`src/rtl/sum_disp_pkg.sv`:
```
// sum_disp_pkg: shared state types, widths and 7-segment encoding for the sum display path
package sum_disp_pkg;
  typedef enum logic {IDLE, CONV} conv_state_t;
  typedef enum logic [1:0] {BLANK, TENS, UNITS} disp_state_t;
  localparam int BCD_W = 4;
  localparam logic [6:0] SEG_BLANK = 7'h00;
  function automatic logic [6:0] seg_enc(input logic [BCD_W-1:0] d);
    case (d)
      4'd0: return 7'h3F;
      4'd1: return 7'h06;
      4'd2: return 7'h5B;
      4'd3: return 7'h4F;
      4'd4: return 7'h66;
      4'd5: return 7'h6D;
      4'd6: return 7'h7D;
      4'd7: return 7'h07;
      4'd8: return 7'h7F;
      4'd9: return 7'h6F;
      default: return SEG_BLANK;
    endcase
  endfunction
endpackage

```
`src/rtl/bin2bcd_serial.sv`:
```
// bin2bcd_serial: MSB-first double-dabble, one shift per cycle, result presented with done
module bin2bcd_serial
  import sum_disp_pkg::*;
#(
  parameter int SUM_W = 5
) (
  input  logic             clk,
  input  logic             rst,
  input  logic             start,
  input  logic [SUM_W-1:0] bin_in,
  output logic             busy,
  output logic             done,
  output logic [BCD_W-1:0] tens,
  output logic [BCD_W-1:0] units
);
  localparam int CW = $clog2(SUM_W + 1);
  localparam int SW = 2 * BCD_W + SUM_W;
  logic [SUM_W-1:0] bin_q;
  logic [BCD_W-1:0] t_q, u_q, t_adj, u_adj;
  logic [CW-1:0] cnt;
  logic [SW-1:0] sh;
  assign t_adj = t_q >= 4'd5 ? t_q + 4'd3 : t_q;
  assign u_adj = u_q >= 4'd5 ? u_q + 4'd3 : u_q;
  assign sh = {t_adj, u_adj, bin_q} << 1;
  assign tens = sh[SW-1 -: BCD_W];
  assign units = sh[SW-BCD_W-1 -: BCD_W];
  assign done = busy && cnt == CW'(1);
  // Load on start, then adjust-and-shift once per cycle until cnt runs out
  always_ff @(posedge clk) begin
    if (rst) begin
      busy <= 1'b0;
      cnt <= '0;
      bin_q <= '0;
      t_q <= '0;
      u_q <= '0;
    end else if (start) begin
      busy <= 1'b1;
      cnt <= CW'(SUM_W);
      bin_q <= bin_in;
      t_q <= '0;
      u_q <= '0;
    end else if (busy) begin
      busy <= cnt != CW'(1);
      cnt <= cnt - CW'(1);
      bin_q <= sh[SUM_W-1:0];
      t_q <= tens;
      u_q <= units;
    end
  end
endmodule

```
`src/rtl/sum_display_sequencer.sv`:
```
// sum_display_sequencer: converts an accepted binary sum to BCD and multiplexes tens/units onto one 7-segment digit
module sum_display_sequencer
  import sum_disp_pkg::*;
#(
  parameter int SUM_W = 5,
  parameter int DWELL_CYCLES = 1000000,
  parameter int SEG_ACTIVE_LOW = 0
) (
  input  logic             clk,
  input  logic             rst,
  input  logic [SUM_W-1:0] sum_in,
  input  logic             sum_valid,
  output logic             sum_ready,
  output logic [6:0]       seg,
  output logic             dp
);
  localparam int DW = DWELL_CYCLES > 1 ? $clog2(DWELL_CYCLES) : 1;
  localparam logic INV = SEG_ACTIVE_LOW != 0;
  conv_state_t cst;
  disp_state_t dst;
  logic start, busy, done, dwell_end;
  logic [BCD_W-1:0] tens, units, tens_q, units_q;
  logic [DW-1:0] dwell;
  logic [6:0] seg_nx;
  assign start = sum_valid && sum_ready && !busy;
  assign dwell_end = dwell == DW'(DWELL_CYCLES - 1);
  assign seg_nx = dst == TENS ? seg_enc(tens_q) : dst == UNITS ? seg_enc(units_q) : SEG_BLANK;
  bin2bcd_serial #(.SUM_W(SUM_W)) u_bcd (
    .clk   (clk),
    .rst   (rst),
    .start (start),
    .bin_in(sum_in),
    .busy  (busy),
    .done  (done),
    .tens  (tens),
    .units (units)
  );
  // Converter handshake: ready only while idle, dropped for the whole conversion
  always_ff @(posedge clk) begin
    if (rst) begin
      cst <= IDLE;
      sum_ready <= 1'b1;
    end else if (cst == IDLE && start) begin
      cst <= CONV;
      sum_ready <= 1'b0;
    end else if (cst == CONV && done) begin
      cst <= IDLE;
      sum_ready <= 1'b1;
    end
  end
  // Display sequencing: a digit load restarts the cycle, otherwise alternate when tens is non-zero
  always_ff @(posedge clk) begin
    if (rst) begin
      dst <= BLANK;
      tens_q <= '0;
      units_q <= '0;
      dwell <= '0;
    end else if (done) begin
      dst <= tens != '0 ? TENS : UNITS;
      tens_q <= tens;
      units_q <= units;
      dwell <= '0;
    end else if (dst == TENS || (dst == UNITS && tens_q != '0)) begin
      dst <= dwell_end ? (dst == TENS ? UNITS : TENS) : dst;
      dwell <= dwell_end ? '0 : dwell + DW'(1);
    end
  end
  // Output register, optionally inverted for common-anode displays
  always_ff @(posedge clk) begin
    if (rst) begin
      seg <= {7{INV}};
      dp <= INV;
    end else begin
      seg <= seg_nx ^ {7{INV}};
      dp <= (dst == TENS) ^ INV;
    end
  end
endmodule

```
`config.mk`:
```
export PLATFORM = ihp-sg13g2
export DESIGN_NAME = sum_display_sequencer
export DESIGN_NICKNAME = d
export VERILOG_FILES = /design/src/rtl/sum_disp_pkg.sv /design/src/rtl/bin2bcd_serial.sv /design/src/rtl/sum_display_sequencer.sv
export SDC_FILE = /design/constraint.sdc
export NUM_CORES = 1
export LEC_CHECK = 0
export ABC_AREA = 1
export BUFFER_PORTS_ARGS = -buffer_cell sg13g2_buf_2
export CAP_MARGIN = 20
export CORE_MARGIN = 24
export CORE_UTILIZATION = 40
export DETAILED_ROUTE_END_ITERATION = 12
export SYNTH_ARGS = -nofsm -noshare
export SYNTH_HDL_FRONTEND = slang
export SYNTH_HIERARCHICAL = 1
export SYNTH_SLANG_ARGS = --single-unit
```
`constraint.sdc`:
```
create_clock -name clk -period 2.05 [get_ports clk]
set_clock_uncertainty 0.1 [all_clocks]
set_input_delay 0.205 -clock clk [delete_from_list [all_inputs] [get_ports clk]]
set_output_delay 0.205 -clock clk [all_outputs]
set_load 0.01 [all_outputs]
```
==> summary.md, run 1 <==
| Metric | Value |
|---|---|
| Pre-CTS setup slack | `around 330 ps` |
| Initial antenna violation count | `0` |
| Crit path max-delay cell type | `nor3_1` |
| Num tapcells | `0` |
| NumNets Final | `just over 500` |
| RSZ-0062 raised after global routing | `false` |
| Crit-path max FO | `7` |
| Port bufs | `16` |
| Max-fanout violation count | `1` |
| Final antenna-violating net count | `0` |
| Critical path cell sequence | `inv_1 > nor4_1 > buf_1 > buf_1 > nor2_1 > nor3_1 > inv_1 > nand2_1 > nand2_1 > inv_1 > a21oi_1 > nand2b_1` |
| Detailed router's first-iteration violation count | `approximately 130` |
| Core Area | `15,000 µm²` |
| Flops & latches, synth | `71` |
| Peak VDD IR | `~0.007 V` |
| Top cell type's share of synthesized area | `0.565` |
| H-Tree Depth | `4` |
| Number of global-route vias before repair | `2,807` |
| DR vias/cell | `just over 5` |
| Sum of negative setup slack | `0 ps` |
| Slew Limit Fails | `0` |
| Sequential fraction of the synthesis area | `0.565` |
| Pwr dens | `444 nW/µm²` |
| Placer Congestion | `0.476` |
| Detail Placement HPWL | `approximately 7 mm` |
| CP Class | `reg -> reg` |
| Crit share post-route | `0.842` |
| Worst-Margin Slew | `~480 ps` |
| Rows | `32` |
| Min Tclk post-route | `1730 ps` |
| Final Hold Fails | `0` |
| Via count | `between 2,000 and 3,000` |
| CTS tree | `done` |
| # setup viols final | `0` |
| Ant diodes | `0` |
| Clock root buffer | `buf_4` |
| Fmax | `between 500 and 600 MHz` |
| Hold_ws | `roughly 20 ps` |
| MaxCap Viol Count | `0` |
| Synth Area per Inst | `approximately 16 µm²` |
| Distinct cell type count after synthesis | `31` |
| Final non-filler cell area | `7330 µm²` |
| Mapped cell area | `6150 µm²` |
| Largest net degree at the start of global routing | `17` |
| Failing checks | `max-fanout violations` |
| Slowest cell delay on critical path | `200 ps` |
| R2R Setup Slk | `320 ps` |
| Placement Cell Area | `6810 µm²` |
| Tot Pwr | `approximately 3.3 mW` |
| Share of post-route cells with drive strength above 1 | `0.121` |
| Status | `finished with violations` |
| Area leader, netlist | `dfrbpq_1` |
| Hold Path Stages | `3` |
| Synth Instances | `slightly below 400` |
| P_leak | `503 nW` |
| Hold_sp | `sum_in[3]` |
| Clock Tree Buf Depth | `2` |
| DR WL/cell | `17.5 µm` |
| YS warnings | `4` |
| Syn-to-layout area delta | `19.1%` |
| Worst Path Arrival | `between 1500 and 2000 ps` |
| Overall die area | `29,600 µm²` |
| Ranking of synthesized cells by area | `dfrbpq_1, nor2_1, inv_1` |
| Setup ws final | `325 ps` |
| Grt total ovfl | `0` |
| Clock buffer count from CTS | `17` |
| Worst Setup End Kind | `flop` |
| GRT Resource Usage Total | `0.0460` |
| Launching point of the worst reg2reg path | `u_bcd/busy$_SDFF_PP0_` |
| Register-to-Register Path Depth | `12` |
| CTS sink count | `between 70 and 80` |
| Final WL | `8.94 mm` |
| Starting Density | `0.411` |
| HP Class | `in -> reg` |
| Critical Path Most Common Cell | `inv_1` |
| Cell family with most CP delay | `simple AND/OR/NAND/NOR gates` |
| Critical Path Source Type | `flop` |
| Drt first pass iters | `4` |
| # DRC | `0` |
| Clock Latency Late Sink | `330 ps` |
| Die H | `around 170 µm` |
| Buf/Inv on CP | `5` |
| Max-slew headroom | `0.810` |
| Io pins | `17` |
| Die width | `roughly 170 µm` |
| Clock-pin transition on the worst setup and hold timing paths | `approximately 30 ps` |
| CP Data Required Time | `2160 ps` |
| First-pass GRT wire length | `15.7 mm` |
| Worst Hold End | `u_bcd/bin_q[3]$_SDFFE_PP0P_` |
==> what timing repair did <==
| action | CTS | global route |
|---|---|---|
| gates resized for setup | 0 | 0 |
| setup endpoints to repair | 0 | 0 |
| setup buffers | 0 | 0 |
| endpoints found under the hold margin | 5 | 0 |
| hold buffers | 5 | 0 |
==> metal layers <==
layer,up-vias,routed length (µm),GRT usage
Metal5,-,0,0
Metal4,0,71,0
Metal3,28,3860,0.0760
Metal2,1097,5010,0.112
Metal1,1481,-,-
==> how the worst max path moves through the flow <==
| stage | from | slack, ps | cells past startpoint | endpoint |
|---|---|---|---|---|
| final | u_bcd/busy$_SDFF_PP0_ | 320 | 12 | flop |
| after floorplan | u_bcd/busy$_SDFF_PP0_ | 510 | 12 | flop |
| after global placement | u_bcd/busy$_SDFF_PP0_ | 450 | 12 | flop |
| after detailed placement | u_bcd/busy$_SDFF_PP0_ | 330 | 9 | flop |
| after CTS | u_bcd/busy$_SDFF_PP0_ | 320 | 12 | flop |
| after global routing | u_bcd/busy$_SDFF_PP0_ | 70 | 9 | flop |
==> where the power goes <==
| group | switching [mW] | internal [mW] |
|---|---|---|
| Clock | 0.372 | 0.600 |
| Sequential | 0.0355 | 1.98 |
| Combinational | 0.160 | 0.100 |
==> synth_stat cells <==
cell type / count
nor2b_2: 11
tiehi: 2
nor4_1: 4
nand2_1: 29
a22oi_1: 8
a221oi_1: 1
a21oi_1: 31
nor2_2: 9
o21ai_1: 23
nor2_1: 63
inv_1: 57
and2_1: 2
nand2_2: 4
dfrbpq_1: 71
buf_1: 4
xnor2_1: 3
buf_4: 1
nor3_2: 2
nor2b_1: 8
nor3_1: 33
or2_1: 3
a21oi_2: 1
buf_8: 1
and3_1: 2
nand4_1: 3
nand2b_1: 4
nand3_1: 5
inv_4: 1
buf_2: 2
inv_2: 1
xor2_1: 1
==> area by class of cell <==
cell class	count	area, µm²
clock buffers	17	392
clock inverters	9	49.0
fillers	904	7650
inverters	59	328
multi-input cells	250	2250
flip-flops and latches	71	3480
tie cells	71	515
repair buffers	34	321
==> cells in the final DEF (no fill, tap or decap), types with 2 or more instances in the layout <==
master,instances
nand2_1,29
nand3_1,5
nor2_2,9
nor2b_1,8
nor2_1,63
nand4_1,3
buf_2,16
nand2b_1,4
or2_1,3
nor2b_2,11
buf_8,16
dlygate4sd3_1,5
and2_1,2
nor3_1,33
tiehi,71
dfrbpq_1,71
a22oi_1,8
buf_1,13
nor3_2,2
o21ai_1,23
a21oi_1,31
nor4_1,4
and3_1,2
nand2_2,4
inv_1,66
xnor2_1,3
==> metrics by stage <==
stage	util	cells
global route	0.489	511
CTS	0.489	511
detailed placement	0.454	480
finish	0.489	511
global placement	0.454	480
floorplan	-	459
==> cells by family (layout without fill, tap and decap cells) <==
kind of cell / count (synthesis) / in the layout / synth area share
AOI/OAI and AO/OA: 64 / 64 / 0.0985
xor gates and xnor gates: 4 / 4 / 0.00944
buffers and inverters: 67 / 119 / 0.0672
DFF: 71 / 71 / 0.565
other: 2 / 71 / 0.00236
and+or+nand+nor: 182 / 182 / 0.257
==> worst register-to-register path, stage by stage (launching register included) <==
cell	delay (ps)
dfrbpq_1	190
inv_1	90
nor4_1	150
buf_1	180
buf_1	170
nor2_1	60
nor3_1	200
inv_1	100
nand2_1	70
nand2_1	80
inv_1	50
a21oi_1	70
nand2b_1	100
Note: power is estimated with default switching activity, not from simulation.
==> run 2: changes to the inputs <==
==> constraint.sdc (replaced) <==
create_clock -name clk -period 1.64 [get_ports clk]
set_clock_uncertainty 0.1 [all_clocks]
set_input_delay 0.164 -clock clk [delete_from_list [all_inputs] [get_ports clk]]
set_output_delay 0.164 -clock clk [all_outputs]
set_load 0.01 [all_outputs]
==> summary.md, run 2 (synthesis results as in run 1) <==
| Metric | Value |
|---|---|
| Ant diodes | `0 (unchanged)` |
| NumNets Final | `522 (was 512)` |
| Sum of negative setup slack | `0 ps (unchanged)` |
| DR WL/cell | `17.9 µm (was 17.5 µm)` |
| Initial antenna violation count | `0 (unchanged)` |
| Metal2 WL | `5.08 mm (was 5.01 mm)` |
| Overall die area | `29,600 µm² (unchanged)` |
| Critical Path Source Type | `flop (unchanged)` |
| Num tapcells | `0 (unchanged)` |
| Rows | `32 (unchanged)` |
| Worst Setup End Kind | `flop (unchanged)` |
| Crit share post-route | `0.908 (was 0.842)` |
| Clock Latency Late Sink | `330 ps (about the same)` |
| Die H | `172 µm (unchanged)` |
| Starting Density | `0.411 (unchanged)` |
| Commonest non-fill, non-tap cells in the layout | `dfrbpq_1, tiehi, inv_1, nor2_1 (was dfrbpq_1, tiehi, inv_1, nor2_1, nor3_1)` |
| Io pins | `17 (unchanged)` |
| Max-fanout violation count | `1 (unchanged)` |
| Cell family with most CP delay | `buffers and inverters (was simple AND/OR/NAND/NOR gates)` |
| H-Tree Depth | `4 (unchanged)` |
| Core Util, Final | `0.498 (was 0.489)` |
| Final WL | `9.34 mm (was 8.94 mm)` |
| Clock root buffer | `buf_4 (unchanged)` |
| Clock-pin transition on the worst setup and hold timing paths | `30 ps (about the same)` |
| WL Metal4 | `175 µm (was 71 µm)` |
| Port bufs | `16 (unchanged)` |
| Drt first pass iters | `4 (unchanged)` |
| First-pass GRT wire length | `15.5 mm (was 15.7 mm)` |
| Largest net degree at the start of global routing | `17 (unchanged)` |
| Failing checks | `max-fanout violations (unchanged)` |
| Worst Path Arrival | `1590 ps (was 1840 ps)` |
| Fin cells | `521 (was 511)` |
| Die width | `172 µm (unchanged)` |
| Clock Tree Buf Depth | `2 (unchanged)` |
| Min Tclk post-route | `1490 ps (was 1730 ps)` |
| Final Hold Fails | `0 (unchanged)` |
| Slew Limit Fails | `0 (unchanged)` |
| GRT Resource Usage Total | `0.0461 (was 0.0460)` |
| CTS sink count | `71 (unchanged)` |
| Status | `finished with violations (unchanged)` |
| MaxCap Viol Count | `0 (unchanged)` |
| Pwr dens | `548 nW/µm² (was 444 nW/µm²)` |
| Share of post-route cells with drive strength above 1 | `0.140 (was 0.121)` |
| Crit-path max FO | `7 (unchanged)` |
| Syn-to-layout area delta | `21.2% (was 19.1%)` |
| Final antenna-violating net count | `0 (unchanged)` |
| Buf/Inv on CP | `5 (unchanged)` |
| Fmax | `671 MHz (was 580 MHz)` |
| Metal3 WL | `4.09 mm (was 3.86 mm)` |
| Slowest cell delay on critical path | `210 ps (was 200 ps)` |
| Tot Pwr | `4.09 mW (was 3.25 mW)` |
| DR vias/cell | `5.23 (was 5.10)` |
| CP Class | `reg -> reg (unchanged)` |
| Peak VDD IR | `0.00731 V (was 0.00693 V)` |
| Placed cell count | `486 (was 480)` |
| # DRC | `0 (unchanged)` |
| HP Class | `in -> reg (unchanged)` |
| Max-slew headroom | `0.882 (was 0.810)` |
| Sequential cell area | `3480 µm² (unchanged)` |
| CP Data Required Time | `1740 ps (was 2160 ps)` |
| Hold_ws | `45.7 ps (was 20.1 ps)` |
| FILL cells | `889 (was 904)` |
| Grt total ovfl | `0 (unchanged)` |
| CTS tree | `done (unchanged)` |
| Worst-Margin Slew | `295 ps (was 475 ps)` |
| Crit path max-delay cell type | `dfrbpq_1 (was nor3_1)` |
| Detail Placement HPWL | `7.19 mm (was 7.01 mm)` |
| Placer Congestion | `0.480 (was 0.476)` |
| Detailed router's first-iteration violation count | `150 (was 128)` |
| Core Area | `15,000 µm² (unchanged)` |
| Clock buffer count from CTS | `17 (unchanged)` |
| Critical path cell sequence | `nor4_1 > buf_2 > inv_1 > buf_1 > a21oi_1 > inv_2 > o21ai_1 > inv_1 > a21oi_1 (was inv_1 > nor4_1 > buf_1 > buf_1 > nor2_1 > nor3_1 > inv_1 > nand2_1 > nand2_1 > inv_1 > a21oi_1 > nand2b_1)` |
| Via count | `2,723 (was 2,606)` |
| P_leak | `500 nW (was 503 nW)` |
| Number of global-route vias before repair | `2,770 (was 2,807)` |
| # setup viols final | `0 (unchanged)` |
| Uppermost layer routed | `Metal4 (unchanged)` |
| Area of the multi-input gates | `2280 µm² (was 2250 µm²)` |
## run 2: repair_timing
action / 4_1_cts / 5_1_grt
setup buffers: 0 / 3
setup endpoints to repair: 0 / 14
hold endpoints to repair: 6 / 0
gates resized for setup: 0 / 7
hold buffers: 6 / 0
## run 2: worst min-delay path, cell delays in order
cell    delay [ps]
buf_2           60
inv_1           30
nor3_1          70
nor2_2          70
nor3_1          50
## run 2: layout make-up
class                   count  share of cell area
repair buffers             44              0.0557
tie cells                  71              0.0691
clock buffers              17              0.0525
flip-flops and latches     71               0.466
inverters                  59              0.0445
multi-input cells         250               0.305
clock inverters             9             0.00657
## run 2: worst paths after layout
| check | end | startpoint | depth (start not counted) | slack [ps] |
|---|---|---|---|---|
| setup / recovery | flop | u_bcd/cnt[1]$_SDFFE_PP0P_ | 9 | 150 |
| setup reg to reg | flop | u_bcd/cnt[1]$_SDFFE_PP0P_ | 9 | 150 |
| hold reg to reg | sum_ready$_SDFFE_PP1P_ | sum_ready$_SDFFE_PP1P_ | 2 | 200 |
| hold / removal | u_bcd/busy$_SDFF_PP0_ | sum_valid | 5 | 50 |
## run 2: per-layer routing
| metal | vias up | global-route usage |
|---|---|---|
| Metal4 | 0 | 0 |
| Metal5 | - | 0 |
| Metal3 | 45 | 0.0756 |
| Metal2 | 1175 | 0.113 |
| Metal1 | 1503 | - |
## run 2: where the power goes
| part | internal [mW] | switching [mW] |
|---|---|---|
| Sequential | 2.48 | 0.0417 |
| Clock | 0.750 | 0.468 |
| Combinational | 0.135 | 0.213 |
| Total | 3.36 | 0.723 |
## run 2: stage by stage
stage / cell area (µm²) / setup slack, ps
3_3_place_gp: 6850 / 192
4_1_cts: 7390 / 82.8
6_report: 7460 / 150
5_1_grt: 7460 / -3.90
3_5_place_dp: 6850 / 112
2_1_floorplan: 6650 / 101
==> run 3: changes to the inputs <==
--- a/config.mk
+++ b/config.mk
@@ -5,7 +5,7 @@
 export SDC_FILE = /design/constraint.sdc
 export NUM_CORES = 1
 export LEC_CHECK = 0
-export ABC_AREA = 1
+export ABC_AREA = 0
 export BUFFER_PORTS_ARGS = -buffer_cell sg13g2_buf_2
 export CAP_MARGIN = 20
 export CORE_MARGIN = 24
==> summary.md, run 3 <==
| Metric | Value |
|---|---|
| Status | `finished with violations (unchanged)` |
| Failing checks | `max-fanout violations (unchanged)` |
| Ranking of synthesized cells by area | `dfrbpq_1, nor2_1, nand2_1 (was dfrbpq_1, nor2_1, inv_1)` |
| P_leak | `552 nW (was 500 nW)` |
| Final Hold Fails | `0 (unchanged)` |
| Max-slew headroom | `0.850 (was 0.882)` |
| Ant diodes | `0 (unchanged)` |
| Register-to-Register Path Depth | `10 (was 9)` |
| Most common cell in the synthesized netlist | `dfrbpq_1 (unchanged)` |
| Clock root buffer | `buf_4 (unchanged)` |
| Share of post-route cells with drive strength above 1 | `0.112 (was 0.140)` |
| Top cell type's share of synthesized area | `0.537 (was 0.565)` |
| Die H | `175 µm (was 172 µm)` |
| MaxCap Viol Count | `0 (unchanged)` |
| Placer Congestion | `0.477 (was 0.480)` |
| Number of global-route vias before repair | `2,751 (was 2,770)` |
| CTS sink count | `71 (unchanged)` |
| Core Area | `15,900 µm² (was 15,000 µm²)` |
| List of most frequent post-synthesis cells | `dfrbpq_1, nor2_1, nand2_1 (was dfrbpq_1, nor2_1, inv_1)` |
| FILL cells | `922 (was 889)` |
| Detail Placement HPWL | `6.93 mm (was 7.19 mm)` |
| Crit share post-route | `0.922 (was 0.908)` |
| Ys flop type | `dfrbpq_1 (unchanged)` |
| # DRC | `0 (unchanged)` |
| Largest net degree at the start of global routing | `17 (unchanged)` |
| Num tapcells | `0 (unchanged)` |
| Io pins | `17 (unchanged)` |
| Metal3 WL | `3.84 mm (was 4.09 mm)` |
| GRT Resource Usage Total | `0.0446 (was 0.0461)` |
| Synth Area per Inst | `17.7 µm² (was 15.8 µm²)` |
| Port bufs | `16 (unchanged)` |
| Clock Tree Buf Depth | `2 (unchanged)` |
| Launching point of the worst reg2reg path | `u_bcd/busy$_SDFF_PP0_ (was u_bcd/cnt[1]$_SDFFE_PP0P_)` |
| Synth Instances | `367 (was 390)` |
| Distinct cell type count after synthesis | `37 (was 31)` |
| Min Tclk post-route | `1510 ps (was 1490 ps)` |
| HP Class | `in -> reg (unchanged)` |
| Worst Setup End Kind | `flop (unchanged)` |
| Grt total ovfl | `0 (unchanged)` |
| Final WL | `9.24 mm (was 9.34 mm)` |
| Critical Path Source Type | `flop (unchanged)` |
| Final antenna-violating net count | `0 (unchanged)` |
| Fmax | `661 MHz (was 671 MHz)` |
| Die width | `175 µm (was 172 µm)` |
| YS warnings | `4 (unchanged)` |
| Peak VDD IR | `0.00556 V (was 0.00731 V)` |
| CP Data Required Time | `1760 ps (was 1740 ps)` |
| Detailed router's first-iteration violation count | `68 (was 150)` |
| Uppermost layer routed | `Metal4 (unchanged)` |
| Pwr dens | `512 nW/µm² (was 548 nW/µm²)` |
| Area leader, netlist | `dfrbpq_1 (unchanged)` |
| Hold Path Stages | `5 (unchanged)` |
| Worst-Margin Slew | `376 ps (was 295 ps)` |
| Drt first pass iters | `4 (unchanged)` |
| Sum of negative setup slack | `0 ps (unchanged)` |
| Rows | `33 (was 32)` |
| Overall die area | `30,700 µm² (was 29,600 µm²)` |
| Worst Path Arrival | `1630 ps (was 1590 ps)` |
| RSZ-0062 raised after global routing | `false` |
| Clock buffer count from CTS | `17 (unchanged)` |
| DR vias/cell | `5.38 (was 5.23)` |
| Worst Hold End | `cst$_SDFFE_PP0P_ (was u_bcd/busy$_SDFF_PP0_)` |
| H-Tree Depth | `4 (unchanged)` |
| Pre-CTS setup slack | `84.5 ps (was 112 ps)` |
| WL Metal4 | `101 µm (was 175 µm)` |
| Metal2 WL | `5.30 mm (was 5.08 mm)` |
| CP Class | `reg -> reg (unchanged)` |
| Max-fanout violation count | `1 (unchanged)` |
| Clock Latency Late Sink | `330 ps (about the same)` |
| Initial antenna violation count | `0 (unchanged)` |
| R2R Setup Slk | `130 ps (was 150 ps)` |
| Hold_sp | `sum_valid (unchanged)` |
| Syn-to-layout area delta | `17.7% (was 21.2%)` |
| Crit-path max FO | `7 (unchanged)` |
| Flops & latches, synth | `71 (unchanged)` |
| NumNets Final | `494 (was 522)` |
| CTS tree | `done (unchanged)` |
| Sequential fraction of the synthesis area | `0.537 (was 0.565)` |
| Via count | `2,653 (was 2,723)` |
| Mapped cell area | `6480 µm² (was 6150 µm²)` |
| Starting Density | `0.409 (was 0.411)` |
| # setup viols final | `0 (unchanged)` |
| Setup ws final | `127 ps (was 150 ps)` |
| Clock-pin transition on the worst setup and hold timing paths | `30 ps (about the same)` |
| Commonest non-fill, non-tap cells in the layout | `dfrbpq_1, tiehi, nor2_1, nand2_1, a21oi_1 (was dfrbpq_1, tiehi, inv_1, nor2_1)` |
| First-pass GRT wire length | `15.9 mm (was 15.5 mm)` |
| Slew Limit Fails | `0 (unchanged)` |
| DR WL/cell | `18.7 µm (was 17.9 µm)` |
[run 3: changes by cell type after synthesis, sizes merged, moves of 4 or more]
cell	previous run	this run
a221oi	1	5
nor2	72	47
nor2b	19	9
nand2	33	39
xor2	1	18
o21ai	23	18
inv	59	14
nand2b	4	11
buf	8	14
nor3	35	8
nand4	3	7
and2	2	11
mux2	0	10
nand3	5	14
[run 3: worst max-delay path by stage]
stage / to / cells past startpoint / start
2_1_floorplan: flop / 10 / u_bcd/busy$_SDFF_PP0_
3_3_place_gp: dst[1]$_SDFFE_PP0P_ / 5 / dst[0]$_SDFFE_PP0P_
3_5_place_dp: dst[1]$_SDFFE_PP0P_ / 5 / dst[0]$_SDFFE_PP0P_
4_1_cts: dst[1]$_SDFFE_PP0P_ / 5 / dst[0]$_SDFFE_PP0P_
5_1_grt: flop / 10 / u_bcd/busy$_SDFF_PP0_
6_report: flop / 10 / u_bcd/busy$_SDFF_PP0_
[run 3: final cells by class]
cell class	instances	area, µm²	area share
timing repair buffer	45	435	0.0570
sequential	71	3480	0.456
tie	71	515	0.0675
inverter	14	79.8	0.0105
clock buffer	17	392	0.0513
multi-input combinational	266	2680	0.352
clock inverter	9	49.0	0.00642
[run 3: per-layer routing]
metal / global-route usage / up-vias
Metal1: - / 1478
Metal2: 0.115 / 1148
Metal3: 0.0684 / 27
Metal4: 0 / 0
Metal5: 0 / -
[run 3: worst max-delay path: stages, from the launching register on]
cell	delay, ps
dfrbpq_1	200
nor2b_2	130
nor2b_2	140
buf_8	100
buf_1	90
mux2_1	180
nand2_2	50
buf_1	140
and2_1	130
nor3_1	50
or2_1	100
[run 3: repair_timing]
action | CTS | global route
hold endpoints to repair | 9 | 0
setup buffers | 0 | 1
resized for setup | 0 | 2
hold buffers | 6 | 0
endpoints found under the setup margin | 0 | 15
[run 3: cells by family after synthesis]
logic type             Yosys count  share of synthesized area
AO/OA/AOI/OAI                   67                      0.105
multiplexers                    10                     0.0280
XOR/XNOR                        24                     0.0537
flip-flops                      71                      0.537
AND/OR/NAND/NOR                165                      0.226
buffers and inverters           28                     0.0479
other                            2                    0.00224
[run 3: where the power goes]
| group | switching [mW] | internal (mW) |
|---|---|---|
| combinational | 0.144 | 0.113 |
| clock | 0.476 | 0.750 |
| sequential | 0.0342 | 2.39 |
| total | 0.654 | 3.25 |
[run 3: per-stage QoR]
| stage | std cells | total power [mW] | util | hold WS (ps) | instance area [µm²] |
|---|---|---|---|---|---|
| after floorplan | 436 | 2.65 | - | 172 | 6980 |
| after global placement | 460 | 2.69 | 0.446 | 186 | 7070 |
| after detailed placement | 460 | 2.69 | 0.446 | 191 | 7070 |
| after CTS | 492 | 3.94 | 0.480 | 10.5 | 7610 |
| after global routing | 493 | 4.05 | 0.481 | 34.8 | 7630 |
| final | 493 | 3.91 | 0.481 | 18.4 | 7630 |
